<file path="src/rtl/des_pkg.sv">
// des_pkg: types and defaults shared by the DES block scheduler.
`default_nettype none

package des_pkg;

  typedef logic [7:0][7:0] block_t;
  typedef logic [7:0][7:0] key_t;

  typedef enum logic [2:0] {
    S_IDLE = 3'd0,
    S_LOAD = 3'd1,
    S_FIRE = 3'd2,
    S_WAIT = 3'd3,
    S_ACK  = 3'd4,
    S_OUT  = 3'd5,
    S_FIN  = 3'd6,
    S_ERR  = 3'd7
  } sched_state_e;

  localparam int DEFAULT_TIMEOUT = 1024;

endpackage

`default_nettype wire

</file>
<file path="src/rtl/des_block_sched.sv">
// ----------------------------------------------------------------------------
// des_block_sched: runs a single-block DES decrypt core over an N-block job.
// Optional CBC chaining under DES_SCHED_CBC_EN.  Revision: 1.0
// ----------------------------------------------------------------------------
`default_nettype none

module des_block_sched
  import des_pkg::*;
#(
  parameter int BLOCK_W = 64,
  parameter int KEY_W   = 64,
  parameter int CNT_W   = 16,
  parameter int TIMEOUT = DEFAULT_TIMEOUT
) (
  input  logic               clk,
  input  logic               reset,
  input  logic               start,
  input  logic [CNT_W-1:0]   num_blocks,
  input  logic [KEY_W-1:0]   key_in,
  input  logic [BLOCK_W-1:0] iv_in,
  input  logic               in_valid,
  input  logic [BLOCK_W-1:0] in_data,
  output logic               in_ready,
  output logic               out_valid,
  output logic [BLOCK_W-1:0] out_data,
  input  logic               out_ready,
  output logic [BLOCK_W-1:0] core_message,
  output logic [KEY_W-1:0]   core_key,
  output logic               core_enable,
  input  logic               core_done,
  input  logic [BLOCK_W-1:0] core_result,
  output logic               core_ack,
  output logic               busy,
  output logic               done,
  output logic               error,
  output logic [CNT_W-1:0]   blocks_done
);

  localparam int TMR_W = $clog2(TIMEOUT);
  localparam logic [TMR_W-1:0] c_TMR_LAST = TMR_W'(TIMEOUT - 1);

  sched_state_e       r_state;
  logic               r_in_ready;
  logic               r_out_valid;
  logic [BLOCK_W-1:0] r_out_data;
  logic [BLOCK_W-1:0] r_core_message;
  logic [KEY_W-1:0]   r_core_key;
  logic               r_core_enable;
  logic               r_core_ack;
  logic               r_busy;
  logic               r_done;
  logic               r_error;
  logic [CNT_W-1:0]   r_blocks_done;
  logic [CNT_W-1:0]   r_remaining;
  logic [TMR_W-1:0]   r_timer;
  logic [BLOCK_W-1:0] w_plain;

`ifdef DES_SCHED_CBC_EN
  logic [BLOCK_W-1:0] r_chain;
  assign w_plain = core_result ^ r_chain;

  always_ff @(posedge clk or negedge reset) begin
    if (!reset) begin
      r_chain <= '0;
    end else if ((r_state == S_IDLE || r_state == S_ERR) && start) begin
      r_chain <= iv_in;
    end else if (r_state == S_OUT && out_ready) begin
      // the ciphertext just decrypted chains into the next block
      r_chain <= r_core_message;
    end
  end
`else
  logic w_unused_iv;
  assign w_unused_iv = ^iv_in;
  assign w_plain     = core_result;
`endif

  always_ff @(posedge clk or negedge reset) begin
    if (!reset) begin
      r_state        <= S_IDLE;
      r_in_ready     <= 1'b0;
      r_out_valid    <= 1'b0;
      r_out_data     <= '0;
      r_core_message <= '0;
      r_core_key     <= '0;
      r_core_enable  <= 1'b0;
      r_core_ack     <= 1'b0;
      r_busy         <= 1'b0;
      r_done         <= 1'b0;
      r_error        <= 1'b0;
      r_blocks_done  <= '0;
      r_remaining    <= '0;
      r_timer        <= '0;
    end else begin
      case (r_state)
        S_IDLE, S_ERR: begin
          if (start) begin
            r_error       <= 1'b0;
            r_blocks_done <= '0;
            r_busy        <= 1'b1;
            if (num_blocks != '0) begin
              r_core_key  <= key_in;
              r_remaining <= num_blocks;
              r_in_ready  <= 1'b1;
              r_state     <= S_LOAD;
            end else begin
              r_done  <= 1'b1;
              r_state <= S_FIN;
            end
          end
        end
        S_LOAD: begin
          if (in_valid) begin
            r_core_message <= in_data;
            r_in_ready     <= 1'b0;
            r_core_enable  <= 1'b1;
            r_state        <= S_FIRE;
          end
        end
        S_FIRE: begin
          r_core_enable <= 1'b0;
          r_timer       <= '0;
          r_state       <= S_WAIT;
        end
        S_WAIT: begin
          if (core_done) begin
            r_out_data <= w_plain;
            r_core_ack <= 1'b1;
            r_state    <= S_ACK;
          end else if (r_timer == c_TMR_LAST) begin
            r_error <= 1'b1;
            r_busy  <= 1'b0;
            r_state <= S_ERR;
          end else begin
            r_timer <= r_timer + 1'b1;
          end
        end
        S_ACK: begin
          r_core_ack  <= 1'b0;
          r_out_valid <= 1'b1;
          r_state     <= S_OUT;
        end
        S_OUT: begin
          if (out_ready) begin
            r_out_valid   <= 1'b0;
            r_blocks_done <= r_blocks_done + 1'b1;
            r_remaining   <= r_remaining - 1'b1;
            if (r_remaining == CNT_W'(1)) begin
              r_done  <= 1'b1;
              r_state <= S_FIN;
            end else begin
              r_in_ready <= 1'b1;
              r_state    <= S_LOAD;
            end
          end
        end
        S_FIN: begin
          r_done  <= 1'b0;
          r_busy  <= 1'b0;
          r_state <= S_IDLE;
        end
        default: begin
          r_busy  <= 1'b0;
          r_state <= S_IDLE;
        end
      endcase
    end
  end

  assign in_ready     = r_in_ready;
  assign out_valid    = r_out_valid;
  assign out_data     = r_out_data;
  assign core_message = r_core_message;
  assign core_key     = r_core_key;
  assign core_enable  = r_core_enable;
  assign core_ack     = r_core_ack;
  assign busy         = r_busy;
  assign done         = r_done;
  assign error        = r_error;
  assign blocks_done  = r_blocks_done;

endmodule

`default_nettype wire

</file>
<file path="config.mk">
export PLATFORM = ihp-sg13g2
export DESIGN_NAME = des_block_sched
export DESIGN_NICKNAME = d
export VERILOG_FILES = /design/src/rtl/des_pkg.sv /design/src/rtl/des_block_sched.sv
export SDC_FILE = /design/constraint.sdc
export NUM_CORES = 1
export LEC_CHECK = 0
export BUFFER_PORTS_ARGS = -buffer_cell sg13g2_buf_4
export CORE_MARGIN = 20
export CORE_UTILIZATION = 44
export CTS_BUF_LIST = sg13g2_buf_16
export CTS_CLUSTER_DIAMETER = 100
export DETAILED_ROUTE_END_ITERATION = 10
export PLACE_DENSITY = 0.87
export REMOVE_ABC_BUFFERS = 1
export SKIP_CTS_REPAIR_TIMING = 1
export SLEW_MARGIN = 40
export SYNTH_ARGS = -nofsm -noshare
export SYNTH_HDL_FRONTEND = slang
export SYNTH_SLANG_ARGS = --single-unit
</file>
<file path="constraint.sdc">
create_clock -name clk -period 1.8 [get_ports clk]
set_input_delay 0.18 -clock clk [delete_from_list [all_inputs] [get_ports clk]]
set_output_delay 0.18 -clock clk [all_outputs]
set_load 0.05 [all_outputs]
</file>
==> results.txt, run 1 <==
For the number of clock sinks seen by CTS, the log shows 244. The total power divided by cell area works out to 995 nW/um2. IR analysis of the VDD net gives a maximum drop of 0.0101 V. After synthesis, the cell types taking the most area are sg13g2_dfrbpq_1, sg13g2_mux2_1, sg13g2_o21ai_1, sg13g2_buf_16, sg13g2_nor2_1.

The clock-pin slew reported for the worst setup and hold paths after clock tree synthesis is 0.02 ns, and the HPWL after detailed placement is 38.4 mm. The average instance area after synthesis works out to 24.6 um2. Clock share of power: 0.183.

The floorplan has 54 rows. The initial cell density of the core is 0.448. Setup repair after global routing left no endpoint under its margin. The via count of the first global-routing pass came out at 8297. The root buffer selected by CTS was sg13g2_buf_16. The number of iterations in the first detailed-routing pass is 4, and the number of well taps is 0.

The final-report hold violation count was 0; the first-iteration detailed-routing DRC count was 368. After detailed routing, the number of remaining DRC violations is 0. The slew of the pin with the lowest slew margin was 0.407 ns; the latest clock arrival within the worst-skew pair was 0.25 ns.

Detailed routing inserted a total of 7765 vias. Ratio of cells with drive above 1 in the final layout: 0.387. Final core utilization: 0.641. The number of warnings printed during yosys synthesis is 1, and the internal power component is 18400 uW. The remaining antenna violation count after routing is 0. The final count of negative-setup-slack endpoints came out at 0. Based on the critical path, the design can be clocked at up to 636 MHz. Sequential share of the synthesized area: 0.630.

The run finished with clean final reports. The sort of element at the end of the critical path is a flop. For the final estimated routing congestion in global placement, the log shows 0.637. The biggest area contributor in the post-synthesis netlist is sg13g2_dfrbpq_1. In the final routing, the length of wire on Metal2 measures 24.8 mm. The maximum number of pins on one net before global-route repair is 9, and the sum of negative setup slack is 0 ns.

TritonCTS built the clock tree. Summing every instance area after synthesis gives 19000 um2. The Metal3 wire length is 22.3 mm, and the clock buffer count from CTS is 40. In this run the static leakage power is 1.24 uW.

The tools report the worst-case headroom to the max-slew limit as 0.838. The type of the tightest min-delay check was input port to flop. The clock passes through at most 3 buffers.

For the power share of the sequential group, the log shows 0.436. The kind of critical path is flop to flop. The switching part of the total power was 0.320. The initial antenna violation count is 0, and the wire length of the first global-routing pass is 69.3 mm.

The floorplan step defined a core boundary enclosing 42300 um2. The routed wire length per instance was 37.1 um; the power dissipated by switching net loads was 8640 uW. The cell count after synthesis was 772; the post-synthesis sequential element count was 244. The number of I/O pins came out at 493. The combinational cell fraction of total power is 0.382. The run gives 0 as the number of max-cap violations. The floorplan step defined a die boundary enclosing 61400 um2.

For the number of max-fanout violations in the final report, the log shows 0. The die outline width was 248 um; the final critical delay including setup and external delays was 1.57 ns. The worst hold-check slack came out at 0.118 ns.

For the all-layer global routing usage, the log shows 0.100. The die is 248 um tall. The portion of synthesized cell area occupied by the leading cell type came out at 0.630. Data on the critical path is required at its endpoint by 1.93 ns. Across the routed clock network, the largest skew measured is 0.00537 ns. Total grt overflow: 0.

The worst setup path is launched from a flop. In the final design database the tool counted 1571 nets. For the final-report max-slew violation count, the log shows 0.

Dividing the detail-routed via count by the number of cells gives 6.01. After synthesis, the netlist uses 36 different library cells. Port buffering added 428 buffers. In this run the number of H-tree levels came out at 3.

Final antenna diode count: 0. Final worst-path cycle share: 0.874. Along the worst path, the maximum fanout reaches 8. The final wirelength is 48.0 mm. The tools report the routed wire length on Metal4 as 895 um. The synthesis-to-layout area growth came out at 43.0%. The run gives 1.70 ns as the data arrival time of the worst path.
==> flip-flops by register name (all words and copies together), names as in the netlist <==
name,flops
core_key,64
in_ready,1
error,1
r_timer,10
r_state,3
core_ack,1
blocks_done,16
r_remaining,16
out_data,64
done,1
core_message,64
busy,1
core_enable,1
out_valid,1
==> power by group through the flow <==
stage | Sequential [uW] | Clock (uW) | Combinational, uW
after floorplan | 15200 | 0 | 2720
after global placement | 11700 | 0 | 10100
after detailed placement | 11800 | 0 | 10200
after CTS | 11800 | 4970 | 10300
after global routing | 12000 | 5150 | 10700
final | 11800 | 4930 | 10300
==> routing by layer <==
layer,up-vias,GRT usage,share of wire
Metal5,-,0,0.000042
Metal4,2,0.000925,0.019
Metal3,141,0.163,0.46
Metal2,3639,0.245,0.52
Metal1,3983,-,-
==> worst max-delay path, stage by stage (launching register included) <==
cell	delay [ns]
sg13g2_dfrbpq_1	0.25
sg13g2_buf_1	0.20
sg13g2_mux2_2	0.26
sg13g2_and2_2	0.14
sg13g2_nand2_2	0.13
sg13g2_buf_1	0.25
sg13g2_mux2_1	0.21
==> final timing paths <==
check                                            start                           end  slack [ns]  cells past startpoint
max                             r_state[1]$_DFFE_PN0P_      core_key[41]$_DFFE_PN0P_        0.23                      6
min                                    core_result[39]      out_data[39]$_DFFE_PN0P_        0.12                      2
max reg2reg                     r_state[1]$_DFFE_PN0P_      core_key[41]$_DFFE_PN0P_        0.23                      6
min reg2reg                r_remaining[11]$_DFFE_PN0P_   r_remaining[11]$_DFFE_PN0P_        0.31                      1
max in group asynchronous                        reset  core_message[58]$_DFFE_PN0P_        0.96                      4
min in group asynchronous                        reset      core_key[40]$_DFFE_PN0P_        0.29                      2
==> cells by family (layout without fill, tap and decap cells) <==
family                 count (synthesis)  after routing  synth area share
XOR/XNOR                              14             14            0.0107
flip-flops                           244            244             0.630
AO/OA/AOI/OAI                         97             97            0.0505
buffers and inverters                 65            586            0.0450
multiplexers                         198            198             0.189
AND/OR/NAND/NOR                      154            154            0.0747
==> final cells by class <==
cell class	count	area, um2
fillers	1853	15200
flip-flops and latches	244	12000
repair buffers	526	7040
multi-input cells	463	6170
clock buffers	41	1860
inverters	18	98.0
clock inverters	1	10.9
==> cells in the mapped netlist <==
master	n
sg13g2_buf_4	4
sg13g2_nand4_1	6
sg13g2_a22oi_1	14
sg13g2_buf_16	8
sg13g2_xor2_1	2
sg13g2_buf_2	27
sg13g2_buf_1	6
sg13g2_or3_1	3
sg13g2_nor2_1	42
sg13g2_and2_1	13
sg13g2_and4_1	5
sg13g2_nor4_1	9
sg13g2_nand2b_1	8
sg13g2_nand2_2	2
sg13g2_nor3_1	14
sg13g2_a221oi_1	2
sg13g2_a21oi_2	2
sg13g2_nor4_2	1
sg13g2_a21oi_1	27
sg13g2_a21o_1	9
sg13g2_o21ai_1	43
sg13g2_mux2_2	1
sg13g2_nor2_2	1
sg13g2_inv_1	18
sg13g2_or2_1	2
sg13g2_dfrbpq_1	244
sg13g2_xnor2_1	12
sg13g2_and3_1	3
sg13g2_nand2_1	16
sg13g2_buf_8	2
sg13g2_nor2b_1	8
sg13g2_nor3_2	2
sg13g2_nand3b_1	4
sg13g2_mux2_1	197
sg13g2_nand3_1	14
sg13g2_and2_2	1
==> through the flow <==
step | power [uW] | instance area (um2) | instances | setup slack, ns
detailed placement | 22000 | 25300 | 1251 | 0.154
global route | 27800 | 27100 | 1293 | 0.149
floorplan | 17900 | 18200 | 725 | -0.196
global placement | 21800 | 25300 | 1251 | 0.210
CTS | 27100 | 27100 | 1293 | 0.254
finish | 27000 | 27100 | 1293 | 0.227
==> cells in the final DEF (no fill, tap or decap), drive strengths merged, types with 3 or more instances in the layout <==
master	count
nand2	18
and3	3
a21o	9
and2	14
and4	5
mux2	198
nor2	43
a21oi	29
nand2b	8
nand4	6
a22oi	14
nand3b	4
nor3	16
nand3	14
xnor2	12
inv	19
nor4	10
nor2b	8
or3	3
o21ai	43
dfrbpq	244
buf	567
Power figures use the tool's default switching activity.
==> run 2, diff against run 1 <==
--- a/config.mk
+++ b/config.mk
@@ -11,9 +11,10 @@
 export CTS_BUF_LIST = sg13g2_buf_16
 export CTS_CLUSTER_DIAMETER = 100
 export DETAILED_ROUTE_END_ITERATION = 10
-export PLACE_DENSITY = 0.87
+export PLACE_DENSITY = 0.75
 export REMOVE_ABC_BUFFERS = 1
 export SKIP_CTS_REPAIR_TIMING = 1
+export SKIP_LAST_GASP = 1
 export SLEW_MARGIN = 40
 export SYNTH_ARGS = -nofsm -noshare
 export SYNTH_HDL_FRONTEND = slang
==> run 2 against run 1 <==
Compared with the run above:
- clock-buffer cell count did not move
- register-to-register slack improved by 0.06 ns
- wire length fell by 3.5%
- fmax rose by 4.1%
- non-clock buffer count did not move
- largest cell class unchanged
- sequential cell count did not move
==> results.txt, run 2 (synthesis results as in run 1) <==
The Metal2 layer wirelength in the final routing is 23.0 mm. The post-route cell area is 27100 um2, and the power share of the sequential group is 0.436. For this run, the post-layout net count is 1571. Summing all multi-input logic gate instances after layout gives 6170 um2. The later pin in the worst-skew pair is clocked with a latency of 0.25 ns. Timing analysis after detailed placement gives a worst setup slack of 0.147 ns. For the setup slack of the most critical reg-to-reg path, the log shows 0.29 ns. Summed over all cells, the static leakage comes to 1.22 uW. Hold is met by 0.116 ns. The library cell contributing the largest single delay on the critical path is sg13g2_dfrbpq_1. The pre-antenna-repair detailed-routing pass consisted of 4 iterations. Setup repair after global routing left no endpoint under its margin.

Final critical delay including setup and external delays: 1.51 ns. The kind of critical path is flop to flop. The run gives 12000 um2 as the area occupied by registers. The filler cells instantiated in the layout total 1925.

The logs give 46.3 mm for the final wirelength and 0 for the final count of negative-setup-slack endpoints. Of all nets on the critical path, the largest fanout is 8. The core footprint was 42300 um2; the number of well taps was 0. STA classifies the critical path startpoint as a flop. Entering global routing, the biggest net connects 9 pins. For this design the ratio of total power to cell area is 990 nW/um2. 493 I/O pins were placed. In the layout the commonest cells are sg13g2_buf_4, sg13g2_dfrbpq_1, sg13g2_mux2_1.

TritonCTS built the clock tree. The Metal3 wire length is 22.9 mm. Routed signal wires occupy layers up through Metal5.

The ratio of cells with drive above 1 in the final layout is 0.390, and the number of max-fanout violations in the final report is 0. The die area is 61400 um2, and the required arrival time at the worst endpoint is 1.94 ns. The sort of element at the end of the critical path is a flop.

Derived from the worst setup path, the maximum achievable clock frequency is 662 MHz. The initial cell density of the core was 0.448. The run gives 386 um as the routed wire length on Metal4. The final core utilization is 0.641.

The run gives 67.6 mm as the wire length of the first global-routing pass. Clock-pin slew was measured on the worst setup and hold paths at 0.02 ns. Setup slack closes at 0.290 ns. The combinational cell fraction of total power was 0.380; the maximum clock path buffer count was 3. In this run, CTS created clock tree buffers numbering 40. Most used cell along the critical path: sg13g2_buf_1. The final worst-path cycle share is 0.839, and the vertical extent of the die is 248 um. The clock share of power is 0.184, and the via count of the first global-routing pass is 8391. The final-report max-slew violation count is 0. The signal on the critical path passes through buf_1 -> nor2b_1 -> a22oi_1 -> buf_1 -> buf_1 -> nand3b_1 -> xor2_1 -> nor2_1. The analysis attributes to net switching a power of 8510 uW. The slew of the pin with the lowest slew margin was 0.303 ns. The flow ran to the end, and the final reports show no timing, DRC or antenna violations. The internal power of the cells totals 18400 uW.

The final-report hold violation count is 0, and the initial antenna violation count is 0. After detailed routing, the average wire length per cell comes to 35.8 um. The library cell used most frequently in the layout, excluding fill and tap cells, is sg13g2_buf_4.

In the routed layout, each cell is associated on average with a via count of 5.88. Switching part of the total power: 0.317. Summing all placed instances gives a cell area of 25300 um2.

The run gives 0 as the number of max-cap violations. The number of clock sinks seen by CTS was 244. For the post-detailed-route DRC marker count, the log shows 0. The standard-cell row count came out at 54. 0 antenna diodes ended up in the layout. Routability-driven placement finished with a final weighted congestion of 0.637. The clock arrives with 0.00598 ns of skew.

The logs give 26900 uW for the total power and 367 for the first-iteration detailed-routing DRC count. The total overflow left after global routing is 0. Once detail routing completed, the nets flagged for antenna violations numbered 0.

The gate family responsible for the most delay along the worst path was buffers and inverters. The H-tree generated during clock tree synthesis spans 3 levels. The number of buffers and inverters on the critical path is 3.

Across the VDD grid, the largest voltage drop is 0.0122 V. The HPWL after detailed placement is 37.9 mm, and the die outline width is 248 um. Synthesis-to-layout area growth: 43.0%.

The routed layout has 7600 vias. The tools report the all-layer global routing usage as 0.0980. The port buffer count works out to 428.

The worst hold path belongs to the class input port to flop. For the worst-case headroom to the max-slew limit, the log shows 0.879. Data on the critical path arrives at its endpoint at 1.65 ns. For this run, the slowest stage of the critical path takes 0.25 ns.

The root buffer selected by CTS is sg13g2_buf_16.
-- run 2: changes by cell type in the layout (fill, tap and decap cells not counted) --
cell	delta
sg13g2_buf_1	-3
sg13g2_buf_4	+1
sg13g2_buf_2	+2
-- run 2: layer usage --
| layer | GRT usage | up-vias |
|---|---|---|
| Metal3 | 0.171 | 80 |
| Metal5 | 0 | - |
| Metal4 | 0 | 2 |
| Metal1 | - | 3975 |
| Metal2 | 0.226 | 3543 |
-- run 2: cell type report --
type                            count  area share
Timing Repair Buffer              526       0.260
Inverter                           18     0.00361
Sequential cell                   244       0.440
Clock buffer                       41      0.0685
Multi-Input combinational cell    463       0.227
Clock inverter                      1    0.000401
-- run 2: stage by stage --
stage / TNS [ns] / instances
6_report: 0 / 1293
5_1_grt: 0 / 1293
4_1_cts: 0 / 1293
3_5_place_dp: 0 / 1251
3_3_place_gp: 0 / 1251
2_1_floorplan: -30.83 / 725
-- run 2: power by group through the flow --
stage	sequential [uW]	clock, uW	combinational, uW
floorplan	15200	0	2720
detailed placement	11800	0	10200
global placement	11700	0	10200
global route	11900	5200	10700
CTS	11700	4990	10300
finish	11700	4950	10200
-- run 2: worst paths after layout --
kind,from,endpoint,depth (start not counted)
worst max-delay path,r_state[1]$_DFFE_PN0P_,blocks_done[2]$_DFFE_PN0P_,8
worst min-delay path,in_data[10],core_message[10]$_DFFE_PN0P_,2
worst max register to register,r_state[1]$_DFFE_PN0P_,blocks_done[2]$_DFFE_PN0P_,8
worst min register to register,r_remaining[13]$_DFFE_PN0P_,r_remaining[13]$_DFFE_PN0P_,2
max in group asynchronous,reset,out_valid$_DFFE_PN0P_,4
min in group asynchronous,reset,core_key[20]$_DFFE_PN0P_,1
==> run 3, diff against run 2 <==
--- a/config.mk
+++ b/config.mk
@@ -11,7 +11,7 @@
 export CTS_BUF_LIST = sg13g2_buf_16
 export CTS_CLUSTER_DIAMETER = 100
 export DETAILED_ROUTE_END_ITERATION = 10
-export PLACE_DENSITY = 0.75
+export PLACE_DENSITY = 0.78
 export REMOVE_ABC_BUFFERS = 1
 export SKIP_CTS_REPAIR_TIMING = 1
 export SKIP_LAST_GASP = 1
==> constraint.sdc (replaced) <==
create_clock -name clk -period 1.3 [get_ports clk]
set_input_delay 0.13 -clock clk [delete_from_list [all_inputs] [get_ports clk]]
set_output_delay 0.13 -clock clk [all_outputs]
set_load 0.05 [all_outputs]
==> run 3 against run 2 <==
Compared with the run above:
- cell area rose by 2.3%
- utilization rose by 1.5 points
- cell count increased by 3.7%
- largest power group unchanged
==> results.txt, run 3 (synthesis results as in run 1) <==
The run finished with clean final reports. For this design the static power due to leakage is 1.19 uW. The detailed router put a total of 23.7 mm of wire on Metal2. The finished cells cover 27800 um2. The detailed router used layers up to and including Metal4.

The analysis attributes to net switching a power of 11900 uW. The longest clock path from root to sink contains 3 buffers. The power share of the sequential group is 0.431, and the port buffer count is 428. Final count of negative-setup-slack endpoints: 0. The HPWL after detailed placement came out at 38.6 mm. The combinational cell fraction of total power is 0.387, and the worst-case setup margin in the final layout is 0.0429 ns. After detailed routing, the average wire length per cell comes to 35.0 um. The final core utilization was 0.656; the number of well taps was 0. The ratio of cells with drive above 1 in the final layout is 0.399. For the post-detailed-route DRC marker count, the log shows 0. The final worst-path cycle share was 0.967; the die outline width was 248 um.

In this run the core area contains 54 standard-cell rows. The number of iterations in the first detailed-routing pass came out at 4. Synthesis-to-layout area growth: 46.4%. TritonCTS built the clock tree. The all-layer global routing usage came out at 0.0987. By startpoint and endpoint, the worst setup path is classified as flop to flop. The number of max-fanout violations in the final report is 0, and the data arrival time of the worst path is 1.39 ns.

The logs give 25800 uW for the internal power component and 795 MHz for the maximum clock frequency. The worst-case headroom to the max-slew limit is 0.893, and the maximum fanout count along the critical path is 8. The sort of element at the end of the critical path was a flop. The final layout contains 1619 nets.

The routed wire length on Metal4 is 398 um, and the wire length of the first global-routing pass is 68.8 mm. At the pin with the least slew margin, the transition time is 0.269 ns. For the Metal3 wire length, the log shows 22.8 mm.

The final route contains 7763 vias. The run gives 244 as the number of clock sinks seen by CTS. The final-report max-slew violation count is 0, and the placement-stage cell area is 25800 um2.

In the routed layout, each cell is associated on average with a via count of 5.79. Number of max-cap violations: 0. The final-report hold violation count is 0.

Entering global routing, the biggest net connects 9 pins. The final antenna diode count was 0. The library cells used most frequently in the layout, excluding fill and tap cells, are sg13g2_buf_4, sg13g2_dfrbpq_1, sg13g2_mux2_1. The floorplan step defined a die boundary enclosing 61400 um2. The tools report the root buffer selected by CTS as sg13g2_buf_16. The run gives 0.00576 ns as the maximum clock skew at final layout.

At the later pin of the worst-skew pair, clock insertion delay measures 0.25 ns. Number of I/O pins: 493. The congestion estimate from routability-driven global placement came to 0.638.

STA puts the critical path data required time at 1.43 ns. The initial cell density of the core was 0.448; the final wirelength was 46.9 mm. Once detail routing completed, the nets flagged for antenna violations numbered 0.

The logs give 40 for the clock buffer count from CTS and 42300 um2 for the core footprint. The die is 248 um tall. The final critical delay including setup and external delays is 1.26 ns. The total power divided by cell area is 1360 nW/um2, and the setup slack of the most critical reg-to-reg path is 0.04 ns. The total overflow left after global routing is 0. Worst slack at placement: -0.0527 ns. The run gives 0.0212 V as the maximum vdd drop. The H-tree was split into 3 levels. The switching part of the total power was 0.316.

The clock share of power is 0.182, and the initial antenna violation count is 0. Clock-pin slew was measured on the worst setup and hold paths at 0.02 ns. For the via count of the first global-routing pass, the log shows 8572. The most common cell after layout, fill and taps aside was sg13g2_buf_4.

Type of the tightest min-delay check: input port to flop. Launching element type of the critical path: a flop. Setup repair after global routing could not meet its margin everywhere. In this run, the number of DRC markers left after iteration 0 of detailed routing was 402.
run 3: changes by cell type in the layout (fill, tap and decap cells not counted), sizes merged:
cell,change
buf,+48
run 3: path summary, 6_finish.rpt:
kind / startpoint / endpoint / cells after the start
max in group asynchronous: reset / r_remaining[8]$_DFFE_PN0P_ / 3
worst min register to register: out_valid$_DFFE_PN0P_ / out_valid$_DFFE_PN0P_ / 2
worst max-delay path: r_state[1]$_DFFE_PN0P_ / out_data[20]$_DFFE_PN0P_ / 6
min in group asynchronous: reset / r_timer[6]$_DFFE_PN0P_ / 1
worst max register to register: r_state[1]$_DFFE_PN0P_ / out_data[20]$_DFFE_PN0P_ / 6
worst min-delay path: in_data[13] / core_message[13]$_DFFE_PN0P_ / 2
run 3: metrics by stage:
step / hold WS (ns) / instances / power [uW] / setup TNS (ns)
final: 0.0688 / 1341 / 37700 / 0
after global routing: 0.0383 / 1341 / 38900 / -0.0489
after CTS: 0.0402 / 1334 / 37800 / -1.07
after detailed placement: 0.297 / 1292 / 30800 / -0.699
after global placement: 0.282 / 1292 / 30600 / -0.162
after floorplan: 0.227 / 725 / 24700 / -133.12
run 3: final cells by class:
class | count | area, um2
clock buffer | 41 | 1860
clock inverter | 1 | 10.9
fill | 1900 | 14500
inverter | 18 | 98.0
multi-input combinational | 463 | 6190
sequential | 244 | 12000
timing repair buffer | 574 | 7670
run 3: worst max-delay path, cell delays in order (launching register included):
cell	delay, ns
sg13g2_dfrbpq_2	0.24
sg13g2_buf_2	0.13
sg13g2_buf_2	0.11
sg13g2_and3_1	0.17
sg13g2_buf_8	0.11
sg13g2_buf_1	0.17
sg13g2_mux2_1	0.21
run 3: metal layers:
metal	GRT usage	vias to the layer above
Metal5	0	-
Metal4	0.000356	0
Metal3	0.170	76
Metal2	0.230	3618
Metal1	-	4069
run 3: power groups by stage:
stage | clock network [uW] | logic (uW) | registers [uW]
final | 6840 | 14600 | 16200
after global routing | 7170 | 15300 | 16500
after CTS | 6910 | 14600 | 16200
after detailed placement | 0 | 14600 | 16300
after global placement | 0 | 14400 | 16200
after floorplan | 0 | 3760 | 21000
